**config.mk**
```make
export PLATFORM = ihp-sg13g2
export DESIGN_NAME = alu_flat
export DESIGN_NICKNAME = d
export VERILOG_FILES = /design/src/rtl/alu_pkg.sv /design/src/rtl/alu_if.sv /design/src/rtl/alu_shifter.sv /design/src/rtl/alu.sv /design/src/flat_wrapper.sv
export SDC_FILE = /design/constraint.sdc
export NUM_CORES = 1
export LEC_CHECK = 0
export BUFFER_PORTS_ARGS = -buffer_cell sg13g2_buf_2
export CAP_MARGIN = 5
export CORE_MARGIN = 20
export CORE_UTILIZATION = 55
export CTS_CLUSTER_SIZE = 7
export DETAILED_ROUTE_END_ITERATION = 7
export PLACE_DENSITY_LB_ADDON = 0.05
export SYNTH_ARGS = -nofsm -noshare
export SYNTH_HDL_FRONTEND = slang
export SYNTH_HIERARCHICAL = 1
export SYNTH_SLANG_ARGS = --single-unit
```
**constraint.sdc**
```tcl
create_clock -name clk -period 3.1 [get_ports clk]
set_clock_uncertainty 0.2 [all_clocks]
set_input_delay 0.155 -clock clk [delete_from_list [all_inputs] [get_ports clk]]
set_output_delay 0.155 -clock clk [all_outputs]
set_load 0.02 [all_outputs]
```
**src/rtl/alu_pkg.sv**
```systemverilog
`default_nettype none
// ============================================================================
//  Module      : alu_pkg
//  Description : Shared widths, opcode encoding and shifter mode encoding
//                for the registered 8-bit datapath ALU.
//  Contents    : REG_WIDTH, OP_WIDTH, alu_op_t, shift_kind_t
//  Revision    : 1.0  initial release
// ============================================================================
package alu_pkg;

  localparam int REG_WIDTH = 8;
  localparam int OP_WIDTH  = 3;

  typedef enum logic [OP_WIDTH-1:0] {
    OP_ADD = 3'd0,
    OP_SUB = 3'd1,
    OP_SLL = 3'd2,
    OP_SRL = 3'd3,
    OP_SRA = 3'd4,
    OP_AND = 3'd5,
    OP_XOR = 3'd6,
    OP_BEQ = 3'd7
  } alu_op_t;

  typedef enum logic [1:0] {
    SH_LEFT = 2'd0,
    SH_SRL  = 2'd1,
    SH_SRA  = 2'd2
  } shift_kind_t;

endpackage
`default_nettype wire

```
**src/rtl/alu_if.sv**
```systemverilog
`default_nettype none
// ============================================================================
//  Module      : alu_if
//  Description : Operand/opcode inputs and registered result outputs of the
//                ALU, bundled for connection between the register-file read
//                side (master) and the ALU (slave).
//  Signals     : ra_in, rb_in  operands A and B
//                op            operation select
//                res_out       primary result
//                car_out       carry/borrow or shifted-out bits
//                zero          result-is-zero flag
//                jump          branch-taken flag
//  Revision    : 1.0  initial release
// ============================================================================
interface alu_if #(
  parameter int REG_W = alu_pkg::REG_WIDTH,
  parameter int OP_W  = alu_pkg::OP_WIDTH
);

  logic [REG_W-1:0] ra_in;
  logic [REG_W-1:0] rb_in;
  logic [OP_W-1:0]  op;
  logic [REG_W-1:0] res_out;
  logic [REG_W-1:0] car_out;
  logic             zero;
  logic             jump;

  modport master (
    output ra_in, rb_in, op,
    input  res_out, car_out, zero, jump
  );

  modport slave (
    input  ra_in, rb_in, op,
    output res_out, car_out, zero, jump
  );

endinterface
`default_nettype wire

```
**src/rtl/alu_shifter.sv**
```systemverilog
`default_nettype none
// ============================================================================
//  Module      : alu_shifter
//  Description : Combinational 2W-bit barrel shifter. The operand is placed
//                in the half of a 2W-bit word that keeps the shifted-out
//                bits in the other half, so the caller gets {car, res}
//                directly. Shift amount saturates at 2W.
//  Ports       : data    operand (W bits)
//                amount  unsigned shift amount (W bits)
//                kind    left / logical right / arithmetic right
//                word    {car, res} (2W bits)
//  Revision    : 1.0  initial release
// ============================================================================
module alu_shifter
  import alu_pkg::*;
#(
  parameter int REG_W = REG_WIDTH
) (
  input  logic [REG_W-1:0]   data,
  input  logic [REG_W-1:0]   amount,
  input  shift_kind_t        kind,
  output logic [2*REG_W-1:0] word
);

  localparam int SPAN = 2 * REG_W;
  localparam int SW   = $clog2(SPAN + 1);
  // Compare in a width wide enough for both the raw amount and SPAN.
  localparam int AW   = (REG_W > SW) ? REG_W : SW;

  logic [AW-1:0] amount_ext;
  logic [SW-1:0] amt;

  assign amount_ext = AW'(amount);
  assign amt        = (amount_ext >= AW'(SPAN)) ? SW'(SPAN) : SW'(amount_ext);

  always_comb begin
    word = '0;
    case (kind)
      SH_LEFT: word = {{REG_W{1'b0}}, data} << amt;
      SH_SRL:  word = {data, {REG_W{1'b0}}} >> amt;
      // A shift by the full 2W width fills the word with the sign bit.
      SH_SRA:  word = $signed({data, {REG_W{1'b0}}}) >>> amt;
      default: word = '0;
    endcase
  end

endmodule
`default_nettype wire

```
**src/rtl/alu.sv**
```systemverilog
`default_nettype none
// ============================================================================
//  Module      : alu
//  Description : Registered arithmetic/logic unit of the CPU datapath.
//                One-cycle latency, one operation per cycle, no handshake.
//  Ports       : clk    rising-edge clock
//                reset  asynchronous active-high reset, clears all outputs
//                bus    alu_if.slave: ra_in, rb_in, op in;
//                       res_out, car_out, zero, jump out (all registered)
//  Revision    : 1.0  initial release
// ============================================================================
module alu
  import alu_pkg::*;
#(
  parameter int REG_W = REG_WIDTH
) (
  input  logic  clk,
  input  logic  reset,
  alu_if.slave  bus
);

  alu_op_t            opc;
  logic [REG_W:0]     sum;
  logic [REG_W:0]     diff;
  logic               borrow;
  shift_kind_t        kind;
  logic [2*REG_W-1:0] shifted;
  logic [REG_W-1:0]   res_nxt;
  logic [REG_W-1:0]   car_nxt;
  logic               jump_nxt;

  assign opc    = alu_op_t'(bus.op);
  assign sum    = {1'b0, bus.ra_in} + {1'b0, bus.rb_in};
  // Zero-extended subtract: the extra top bit is set exactly when ra < rb.
  assign diff   = {1'b0, bus.ra_in} - {1'b0, bus.rb_in};
  assign borrow = diff[REG_W];

  always_comb begin
    kind = SH_SRL;
    case (opc)
      OP_SLL:  kind = SH_LEFT;
      OP_SRA:  kind = SH_SRA;
      default: kind = SH_SRL;
    endcase
  end

  alu_shifter #(
    .REG_W (REG_W)
  ) u_shifter (
    .data   (bus.ra_in),
    .amount (bus.rb_in),
    .kind   (kind),
    .word   (shifted)
  );

  always_comb begin
    res_nxt  = '0;
    car_nxt  = '0;
    jump_nxt = 1'b0;
    case (opc)
      OP_ADD: begin
        res_nxt = sum[REG_W-1:0];
        car_nxt = REG_W'(sum[REG_W]);
      end
      OP_SUB: begin
        res_nxt = diff[REG_W-1:0];
        car_nxt = REG_W'(borrow);
      end
      OP_SLL: begin
        res_nxt = shifted[REG_W-1:0];
        car_nxt = shifted[2*REG_W-1:REG_W];
      end
      // Right shifts keep the result in the upper half of the word.
      OP_SRL, OP_SRA: begin
        res_nxt = shifted[2*REG_W-1:REG_W];
        car_nxt = shifted[REG_W-1:0];
      end
      OP_AND: res_nxt = bus.ra_in & bus.rb_in;
      OP_XOR: res_nxt = bus.ra_in ^ bus.rb_in;
      OP_BEQ: begin
        res_nxt  = diff[REG_W-1:0];
        car_nxt  = REG_W'(borrow);
        jump_nxt = (bus.ra_in == bus.rb_in);
      end
      default: ;
    endcase
  end

  always_ff @(posedge clk or posedge reset) begin
    if (reset) begin
      bus.res_out <= '0;
      bus.car_out <= '0;
      bus.zero    <= 1'b0;
      bus.jump    <= 1'b0;
    end else begin
      bus.res_out <= res_nxt;
      bus.car_out <= car_nxt;
      bus.zero    <= (res_nxt == '0);
      bus.jump    <= jump_nxt;
    end
  end

endmodule
`default_nettype wire

```
**src/flat_wrapper.sv**
```systemverilog
// flat-port wrapper written by rule: the top's interface ports become plain ports
module alu_flat import alu_pkg::*;
#(
  parameter int REG_W = REG_WIDTH
)
  (clk, reset, bus_ra_in, bus_rb_in, bus_op, bus_res_out, bus_car_out, bus_zero, bus_jump);
  alu_if #(.REG_W(REG_W)) bus_i ();
  input  logic clk;
  input  logic reset;
  input wire logic [$bits(bus_i.ra_in)-1:0] bus_ra_in;
  input wire logic [$bits(bus_i.rb_in)-1:0] bus_rb_in;
  input wire logic [$bits(bus_i.op)-1:0] bus_op;
  output wire logic [$bits(bus_i.res_out)-1:0] bus_res_out;
  output wire logic [$bits(bus_i.car_out)-1:0] bus_car_out;
  output wire logic [$bits(bus_i.zero)-1:0] bus_zero;
  output wire logic [$bits(bus_i.jump)-1:0] bus_jump;
  assign bus_i.ra_in = bus_ra_in;
  assign bus_i.rb_in = bus_rb_in;
  assign bus_i.op = bus_op;
  assign bus_res_out = bus_i.res_out;
  assign bus_car_out = bus_i.car_out;
  assign bus_zero = bus_i.zero;
  assign bus_jump = bus_i.jump;
  alu #(.REG_W(REG_W)) u_core (.clk(clk), .reset(reset), .bus(bus_i));
endmodule
```
==> impl_metrics.env, run 1 <==
export IMPL_start_kind="primary input"
export IMPL_tightest_slew_ps=541
export IMPL_min_period_over_period_pct=82.2
export IMPL_dr_wl_metal3_um=7720
export IMPL_die_h_um=145
export IMPL_cp_end_kind="register"
export IMPL_synthToLayoutAreaGrowth_pct=7.25
export IMPL_route_vias_total=4275
export IMPL_min_period_ps=2550
export IMPL_drt_initial_drc_count=370
export IMPL_final_layout_size_suffix_gt1_share_pct=9.97
export IMPL_first_pass_iters=4
export IMPL_drc=0
export IMPL_ys_seq_elements=18
export IMPL_drt_wl_total_um=16200
export IMPL_grt_usage_pct=10.1
export IMPL_ys_flop_type="dfrbpq_1"
export IMPL_grt_pass1_wl_um=25400
export IMPL_status="finished clean"
export IMPL_synth_nets=557
export IMPL_final_hold_viol_count=0
export IMPL_design_die_area_um2=21100
export IMPL_wl_metal2_um=7270
export IMPL_slew_headroom_pct=78.4
export IMPL_place_ws_ps=378
export IMPL_ir_drop_uv=2600
export IMPL_layout_common_cells="57 x o21ai_1, 52 x buf_1, 43 x nor2_1"
export IMPL_synth_avg_cell_area_um2=11.4
export IMPL_leakage_uw=0.286
export IMPL_synth_seq_area_share_pct=14.4
export IMPL_fin_nets=623
export IMPL_nFillCells=625
export IMPL_placementRows=27
export IMPL_numCtsBuffers=5
export IMPL_postCtsSetupBuffers=0
export IMPL_drv_fanout=0
export IMPL_h_tree_depth=2
export IMPL_gp_congestion=0.520
export IMPL_arrival_ps=2410
export IMPL_clock_path_buffers=2
export IMPL_ys_types=37
export IMPL_power_density_nw_per_um2=112
export IMPL_cts_resized=0
export IMPL_dp_cells=595
export IMPL_taps=0
export IMPL_syn_cell_area_um2=6110
export IMPL_crit_fanout=7
export IMPL_ys_warn_count=5
export IMPL_clk_pin_slew_ps=40
export IMPL_syn_inst=536
export IMPL_dp_hpwl_um=13500
export IMPL_core_um2=10700
export IMPL_port_buffers=38
export IMPL_wl_metal4_um=1160
export IMPL_cts_sinks=18
export IMPL_fin_ws_ps=551
export IMPL_grt_pass1_vias=4103
export IMPL_drv_cap=0
export IMPL_path_class="in2reg"
export IMPL_finalSetupViolations=0
export IMPL_stdcell_count=602
export IMPL_wire_per_inst_um=27.0
export IMPL_die_x_um=145
export IMPL_crit_required_ps=2960
export IMPL_vias_per_cell=7.10
export IMPL_holdCritPathClass="in2reg"
export IMPL_final_util_pct=61.1
export IMPL_num_antenna_cells=0
export IMPL_maxSlewViolCount=0
export IMPL_antenna_found_initial=0
export IMPL_initial_utilization_pct=56.9
export IMPL_clock_root_buffer="buf_4"
export IMPL_tns_ps=0
export IMPL_fmax_mhz=392
export IMPL_cts_tree="done"
export IMPL_postRouteAntennaNets=0
export IMPL_hold_buffers=0
export IMPL_io_pins=39
export IMPL_grt_max_degree=9
export IMPL_final_common_cell="o21ai_1"
export IMPL_overflow=0
export IMPL_rsz0062_at_grt="false"
-- state kept, by name (all words and copies together), names as in the netlist --
register	cells
u_core/bus.car_out	8
u_core/bus.jump	1
u_core/bus.res_out	8
u_core/bus.zero	1
-- worst paths after layout --
check / start / endpoint / slack [ps] / depth (start not counted)
min in group asynchronous: reset / u_core/bus.res_out[0] / 80 / 2
max in group asynchronous: reset / u_core/bus.res_out[7] / 2360 / 3
worst min-delay path: bus_op[2] / u_core/bus.jump / 40 / 3
worst max-delay path: bus_rb_in[6] / u_core/bus.zero / 550 / 14
-- metrics by stage --
step	hold slack [ps]	total power (uW)	area, um2
2_1_floorplan	121	533	6110
3_3_place_gp	198	616	6470
3_5_place_dp	198	619	6470
4_1_cts	30.9	727	6550
5_1_grt	46.6	763	6550
6_report	38.6	731	6550
-- Yosys cell counts (11+ instances only) --
cell type	count	area (um2)
a21o_1	12	152
dfrbpq_1	18	882
or2_1	11	99.8
nor2_1	43	312
xnor2_1	11	160
a221oi_1	19	276
nor2b_1	18	163
and2_1	13	118
a21oi_1	42	381
nand2_1	39	283
nand2b_1	19	172
buf_1	18	131
a22oi_1	24	260
nor3_1	25	227
nand3_1	29	263
o21ai_1	57	517
mux2_1	26	472
inv_1	34	185
-- logic make-up (layout without fill, tap and decap cells) --
| group | count (synthesis) | after routing | synth area share, % |
|---|---|---|---|
| simple gates | 249 | 249 | 37.6 |
| compound gates | 155 | 155 | 26.2 |
| buf+inv | 69 | 135 | 9.51 |
| mux | 26 | 26 | 7.72 |
| xor+xnor | 19 | 19 | 4.52 |
| flops | 18 | 18 | 14.4 |
-- routing by layer --
| metal | track usage, % | vias up | share of wire (%) |
|---|---|---|---|
| Metal2 | 24.4 | 1953 | 45 |
| Metal3 | 16.5 | 244 | 48 |
| Metal5 | 0.117 | - | 0.57 |
| Metal4 | 0.326 | 8 | 7.1 |
| Metal1 | - | 2070 | - |
-- worst max-delay path, stage by stage --
cell      delay (ps)
buf_2             90
nor4_2           390
buf_1            200
nand2_1          170
mux2_1           170
mux2_1           150
a221oi_1         140
o21ai_1          130
mux2_1           150
a221oi_1         130
o21ai_1           70
a21o_1           130
nor4_1           150
and4_1           180
-- layout make-up --
| type | instances | area [um2] | area share [%] |
|---|---|---|---|
| flip-flops and latches | 18 | 882 | 13.5 |
| inverters | 36 | 200 | 3.05 |
| clock buffers | 5 | 72.6 | 1.11 |
| clock inverters | 2 | 10.9 | 0.166 |
| multi-input cells | 449 | 4650 | 70.9 |
| repair buffers | 92 | 740 | 11.3 |
-- power breakdown --
part / total (uW) / switching [uW] / internal, uW
Clock: 108 / 46.7 / 61.0
Sequential: 340 / 2.68 / 337
Combinational: 283 / 180 / 104
No activity file was read; power rests on OpenSTA's default activity.
==> run 2: changes to the inputs <==
==> constraint.sdc (replaced) <==
create_clock -name clk -period 2.55 [get_ports clk]
set_clock_uncertainty 0.2 [all_clocks]
set_input_delay 0.1275 -clock clk [delete_from_list [all_inputs] [get_ports clk]]
set_output_delay 0.1275 -clock clk [all_outputs]
set_load 0.02 [all_outputs]
==> run 2 against run 1 <==
- power increased by 23%
- global-route usage rose by 0.13 points
- worst setup slack worse by 370 ps
- clock-buffer cell count is the same
- first-iteration DRC count up 24%
- sequential share of layout area down 0.49 points
- hold slack got worse by 13 ps
- non-clock buffer count increased by 26
- core utilization increased by 2.3 points
- combinational power is 25% higher
- die area did not move
- largest power group unchanged
- highest routed layer unchanged
==> impl_metrics.env, run 2 (synthesized netlist as in run 1, its figures left out) <==
export IMPL_status="finished clean"
export IMPL_grt_pass1_wl_um=25700
export IMPL_ir_drop_uv=2710
export IMPL_cts_sinks=18
export IMPL_die_h_um=145
export IMPL_route_vias_total=4448
export IMPL_fin_nets=649
export IMPL_swShare_pct=31.3
export IMPL_core_um2=10700
export IMPL_crit_required_ps=2410
export IMPL_placementRows=27
export IMPL_clock_root_buffer="buf_4"
export IMPL_drt_wl_total_um=16400
export IMPL_slew_headroom_pct=79.9
export IMPL_port_buffers=38
export IMPL_taps=0
export IMPL_hold_slack_ps=26.0
export IMPL_antenna_found_initial=0
export IMPL_clk_pin_slew_ps=40
export IMPL_final_hold_viol_count=0
export IMPL_finalSetupViolations=0
export IMPL_die_x_um=145
export IMPL_drt_initial_drc_count=457
export IMPL_drv_cap=0
export IMPL_p_switching_uw=282
export IMPL_clock_power_share_pct=14.8
export IMPL_start_kind="primary input"
export IMPL_min_period_over_period_pct=92.7
export IMPL_leakage_uw=0.278
export IMPL_seqPwrFrac_pct=45.9
export IMPL_h_tree_depth=2
export IMPL_cts_tree="done"
export IMPL_num_antenna_cells=0
export IMPL_drc=0
export IMPL_reg_top3="u_core/bus.car_out (8), u_core/bus.res_out (8)"
export IMPL_grt_pass1_vias=4145
export IMPL_first_pass_iters=4
export IMPL_final_common_cell="buf_1"
export IMPL_synthToLayoutAreaGrowth_pct=11.3
export IMPL_stdcell_count=628
export IMPL_grt_max_degree=9
export IMPL_drv_fanout=0
export IMPL_layout_common_cells="72 x buf_1, 57 x o21ai_1, 43 x nor2_1"
export IMPL_dp_hpwl_um=13800
export IMPL_crit_fanout=6
export IMPL_path_class="in2reg"
export IMPL_gp_congestion=0.533
export IMPL_wire_per_inst_um=26.1
export IMPL_grt_usage_pct=10.2
export IMPL_tightest_slew_ps=505
export IMPL_min_period_ps=2360
export IMPL_overflow=0
export IMPL_arrival_ps=2230
export IMPL_fmax_mhz=423
export IMPL_tns_ps=0
export IMPL_power_density_nw_per_um2=132
export IMPL_maxSlewViolCount=0
export IMPL_numCtsBuffers=5
export IMPL_io_pins=39
export IMPL_comb_power_share_pct=39.4
export IMPL_vias_per_cell=7.08
export IMPL_initial_utilization_pct=56.9
export IMPL_cp_end_kind="register"
export IMPL_postCtsSetupBuffers=0
export IMPL_dp_cells=620
export IMPL_p_int_uw=618
export IMPL_rsz0062_at_grt="false"
export IMPL_clock_path_buffers=2
export IMPL_design_die_area_um2=21100
export IMPL_postRouteAntennaNets=0
export IMPL_final_layout_size_suffix_gt1_share_pct=10.4
export IMPL_holdCritPathClass="in2async"
-- run 2: changes by cell type in the layout (fill, tap and decap cells not counted) --
cell	delta
buf_1	+20
buf_4	+2
buf_8	+2
buf_2	+1
dlygate4sd3_1	+1
-- run 2: metal layers --
layer	routed length, um	vias to the layer above	GRT usage [%]	part of all wire, %
Metal2	7340	2019	24.9	45
Metal3	7720	288	16.9	47
Metal4	1220	14	0.0869	7.4
Metal1	-	2127	-	-
Metal5	91	-	0.0167	0.56
-- run 2: worst max-delay path by stage --
stage,startpoint,endpoint,slack [ps]
floorplan,bus_op[0],u_core/bus.zero,30
global placement,bus_rb_in[7],u_core/bus.zero,100
detailed placement,bus_rb_in[6],u_core/bus.zero,40
CTS,bus_rb_in[6],u_core/bus.zero,220
global route,bus_rb_in[6],u_core/bus.zero,30
finish,bus_op[2],u_core/bus.zero,190
-- run 2: final cells by class --
cell class	instances	area, um2
clock buffer	5	72.6
timing repair buffer	118	987
clock inverter	2	10.9
inverter	36	200
sequential	18	882
multi-input combinational	449	4650
fill	600	3930
-- run 2: power groups by stage --
stage          logic (uW)  clock network, uW  registers, uW
2_1_floorplan         217                  0            431
6_report              354                133            413
3_3_place_gp          341                  0            417
4_1_cts               346                136            413
5_1_grt               383                144            414
3_5_place_dp          344                  0            417
-- run 2: critical path, cell delays in order --
cell      delay (ps)
buf_2             90
xnor2_1          160
or2_1            220
xor2_1           220
o21ai_1          120
or2_1            120
nor3_1            50
nor3_1           170
o21ai_1          110
mux2_1           160
a221oi_1         150
o21ai_1           70
a21o_1           130
nor4_1           150
and4_1           180
-- run 2: per-stage QoR --
step / area (um2) / worst slack (ps) / total power, uW / util, %
after floorplan: 6110 / 30.1 / 647 / -
after global placement: 6700 / 95.2 / 758 / 62.4
after detailed placement: 6700 / 38.2 / 761 / 62.4
after CTS: 6800 / 223 / 895 / 63.4
after global routing: 6800 / 34.1 / 940 / 63.4
final: 6800 / 186 / 900 / 63.4
-- run 2: timing repair --
action / CTS / global route
endpoints found under the hold margin: 1 / 0
hold buffers: 1 / 0
resized for setup: 0 / 0
==> run 3: changes to the inputs <==
==> constraint.sdc (replaced) <==
create_clock -name clk -period 1.95 [get_ports clk]
set_clock_uncertainty 0.2 [all_clocks]
set_input_delay 0.0975 -clock clk [delete_from_list [all_inputs] [get_ports clk]]
set_output_delay 0.0975 -clock clk [all_outputs]
set_load 0.02 [all_outputs]
==> run 3 against run 2 <==
- the flow now finishes with violations (setup timing)
- global-route usage is 1.8 points higher
- sequential share of layout area fell by 2.8 points
- via count increased by 20%
- flip-flop and latch count did not move
==> impl_metrics.env, run 3 (synthesized netlist as in run 1, its figures left out) <==
export IMPL_design_die_area_um2=21100
export IMPL_antenna_found_initial=0
export IMPL_clock_root_buffer="buf_4"
export IMPL_min_to="u_core/bus.jump"
export IMPL_stdcell_area_um2=8700
export IMPL_h_tree_depth=2
export IMPL_worstHoldPathCells=4
export IMPL_ir_drop_uv=2540
export IMPL_port_buffers=38
export IMPL_drv_cap=0
export IMPL_io_pins=39
export IMPL_synthToLayoutAreaGrowth_pct=42.4
export IMPL_numCtsBuffers=5
export IMPL_num_antenna_cells=0
export IMPL_status="finished with violations"
export IMPL_final_layout_size_suffix_gt1_share_pct=16.0
export IMPL_power_density_nw_per_um2=150
export IMPL_rsz0062_at_grt="true"
export IMPL_final_hold_viol_count=0
export IMPL_grt_pass1_vias=4778
export IMPL_grt_pass1_wl_um=30100
export IMPL_leakage_uw=0.187
export IMPL_drc=0
export IMPL_placed_cell_area_um2=7960
export IMPL_tightest_slew_ps=316
export IMPL_die_h_um=145
export IMPL_violations="setup timing"
export IMPL_wire_per_inst_um=24.5
export IMPL_taps=0
export IMPL_first_pass_iters=5
export IMPL_holdCritPathClass="in2reg"
export IMPL_min_period_over_period_pct=113
export IMPL_final_common_cell="buf_1"
export IMPL_drt_initial_drc_count=618
export IMPL_drv_fanout=0
export IMPL_overflow=0
export IMPL_drt_wl_total_um=19900
export IMPL_vias_per_cell=6.58
export IMPL_nFillCells=488
export IMPL_grt_usage_pct=12.0
export IMPL_fmax_mhz=452
export IMPL_layout_common_cells="221 x buf_1, 58 x buf_2, 57 x o21ai_1"
export IMPL_cts_sinks=18
export IMPL_dp_hpwl_um=15800
export IMPL_clk_pin_slew_ps=40
export IMPL_fin_nets=834
export IMPL_maxSlewViolCount=0
export IMPL_postRouteAntennaNets=0
export IMPL_stdcell_count=813
export IMPL_fin_ws_ps=-261
export IMPL_initial_utilization_pct=56.9
export IMPL_placementRows=27
export IMPL_cts_tree="done"
export IMPL_cp_end_kind="register"
export IMPL_clock_path_buffers=2
export IMPL_final_util_pct=81.1
export IMPL_arrival_ps=2070
export IMPL_route_vias_total=5351
export IMPL_die_x_um=145
export IMPL_crit_fanout=6
export IMPL_regArea_um2=882
export IMPL_slew_headroom_pct=87.4
export IMPL_finalSetupViolations=10
export IMPL_grt_max_degree=9
export IMPL_gp_congestion=0.562
export IMPL_multiInputGateArea_um2=4790
export IMPL_crit_required_ps=1810
export IMPL_start_kind="primary input"
export IMPL_min_from="bus_op[1]"
export IMPL_min_period_ps=2210
export IMPL_reg_top3="u_core/bus.car_out (8), u_core/bus.res_out (8)"
export IMPL_core_um2=10700
export IMPL_dp_cells=771
export IMPL_path_class="in2reg"
-- run 3: power breakdown --
group | switching [uW] | internal, uW
clock network | 76.0 | 96.9
registers | 3.91 | 536
logic | 330 | 258
total | 410 | 891
-- run 3: metrics by stage --
step	power [uW]	worst slack, ps	hold slack [ps]	setup TNS (ps)
after floorplan	864	-104	63.8	-104
after global placement	1060	-472	140	-2920
after detailed placement	1070	-467	141	-3490
after CTS	1270	-198	4.81	-459
after global routing	1360	-344	26.7	-2310
final	1300	-261	24.4	-1310
-- run 3: repair_timing --
item,4_1_cts,5_1_grt
hold buffers,0,0
setup endpoints to repair,9,13
setup buffers,19,23
pin swaps,25,44
resized for setup,19,35
-- run 3: critical path: stages --
cell,delay [ps]
buf_16,60
or4_1,220
buf_8,100
buf_16,80
buf_16,70
buf_8,70
o21ai_1,80
o21ai_1,120
a22oi_1,170
a21o_1,120
nand3_1,150
a221oi_1,220
o21ai_1,100
nand3b_1,130
nor4_2,140
and4_1,150
-- run 3: worst max path at each step --
stage                 startpoint               to  slack [ps]  cells after the start
floorplan              bus_op[0]  u_core/bus.zero        -100                     17
global placement    bus_rb_in[7]  u_core/bus.zero        -470                     15
detailed placement  bus_rb_in[7]  u_core/bus.zero        -470                     15
CTS                 bus_rb_in[4]  u_core/bus.zero        -200                     16
global route        bus_rb_in[7]  u_core/bus.zero        -340                     16
finish              bus_rb_in[7]  u_core/bus.zero        -260                     16
-- run 3: layout make-up --
type                            instances  share of cell area (%)
Multi-Input combinational cell        449                    55.0
Inverter                               36                    2.29
Clock inverter                          2                   0.125
Timing Repair Buffer                  303                    31.6
Clock buffer                            5                   0.834
Sequential cell                        18                    10.1
-- run 3: metal layers --
| metal | global-route usage, % | wire length, um |
|---|---|---|
| Metal2 | 30.9 | 8880 |
| Metal5 | 0 | 169 |
| Metal4 | 0.369 | 2470 |
| Metal3 | 18.4 | 8360 |
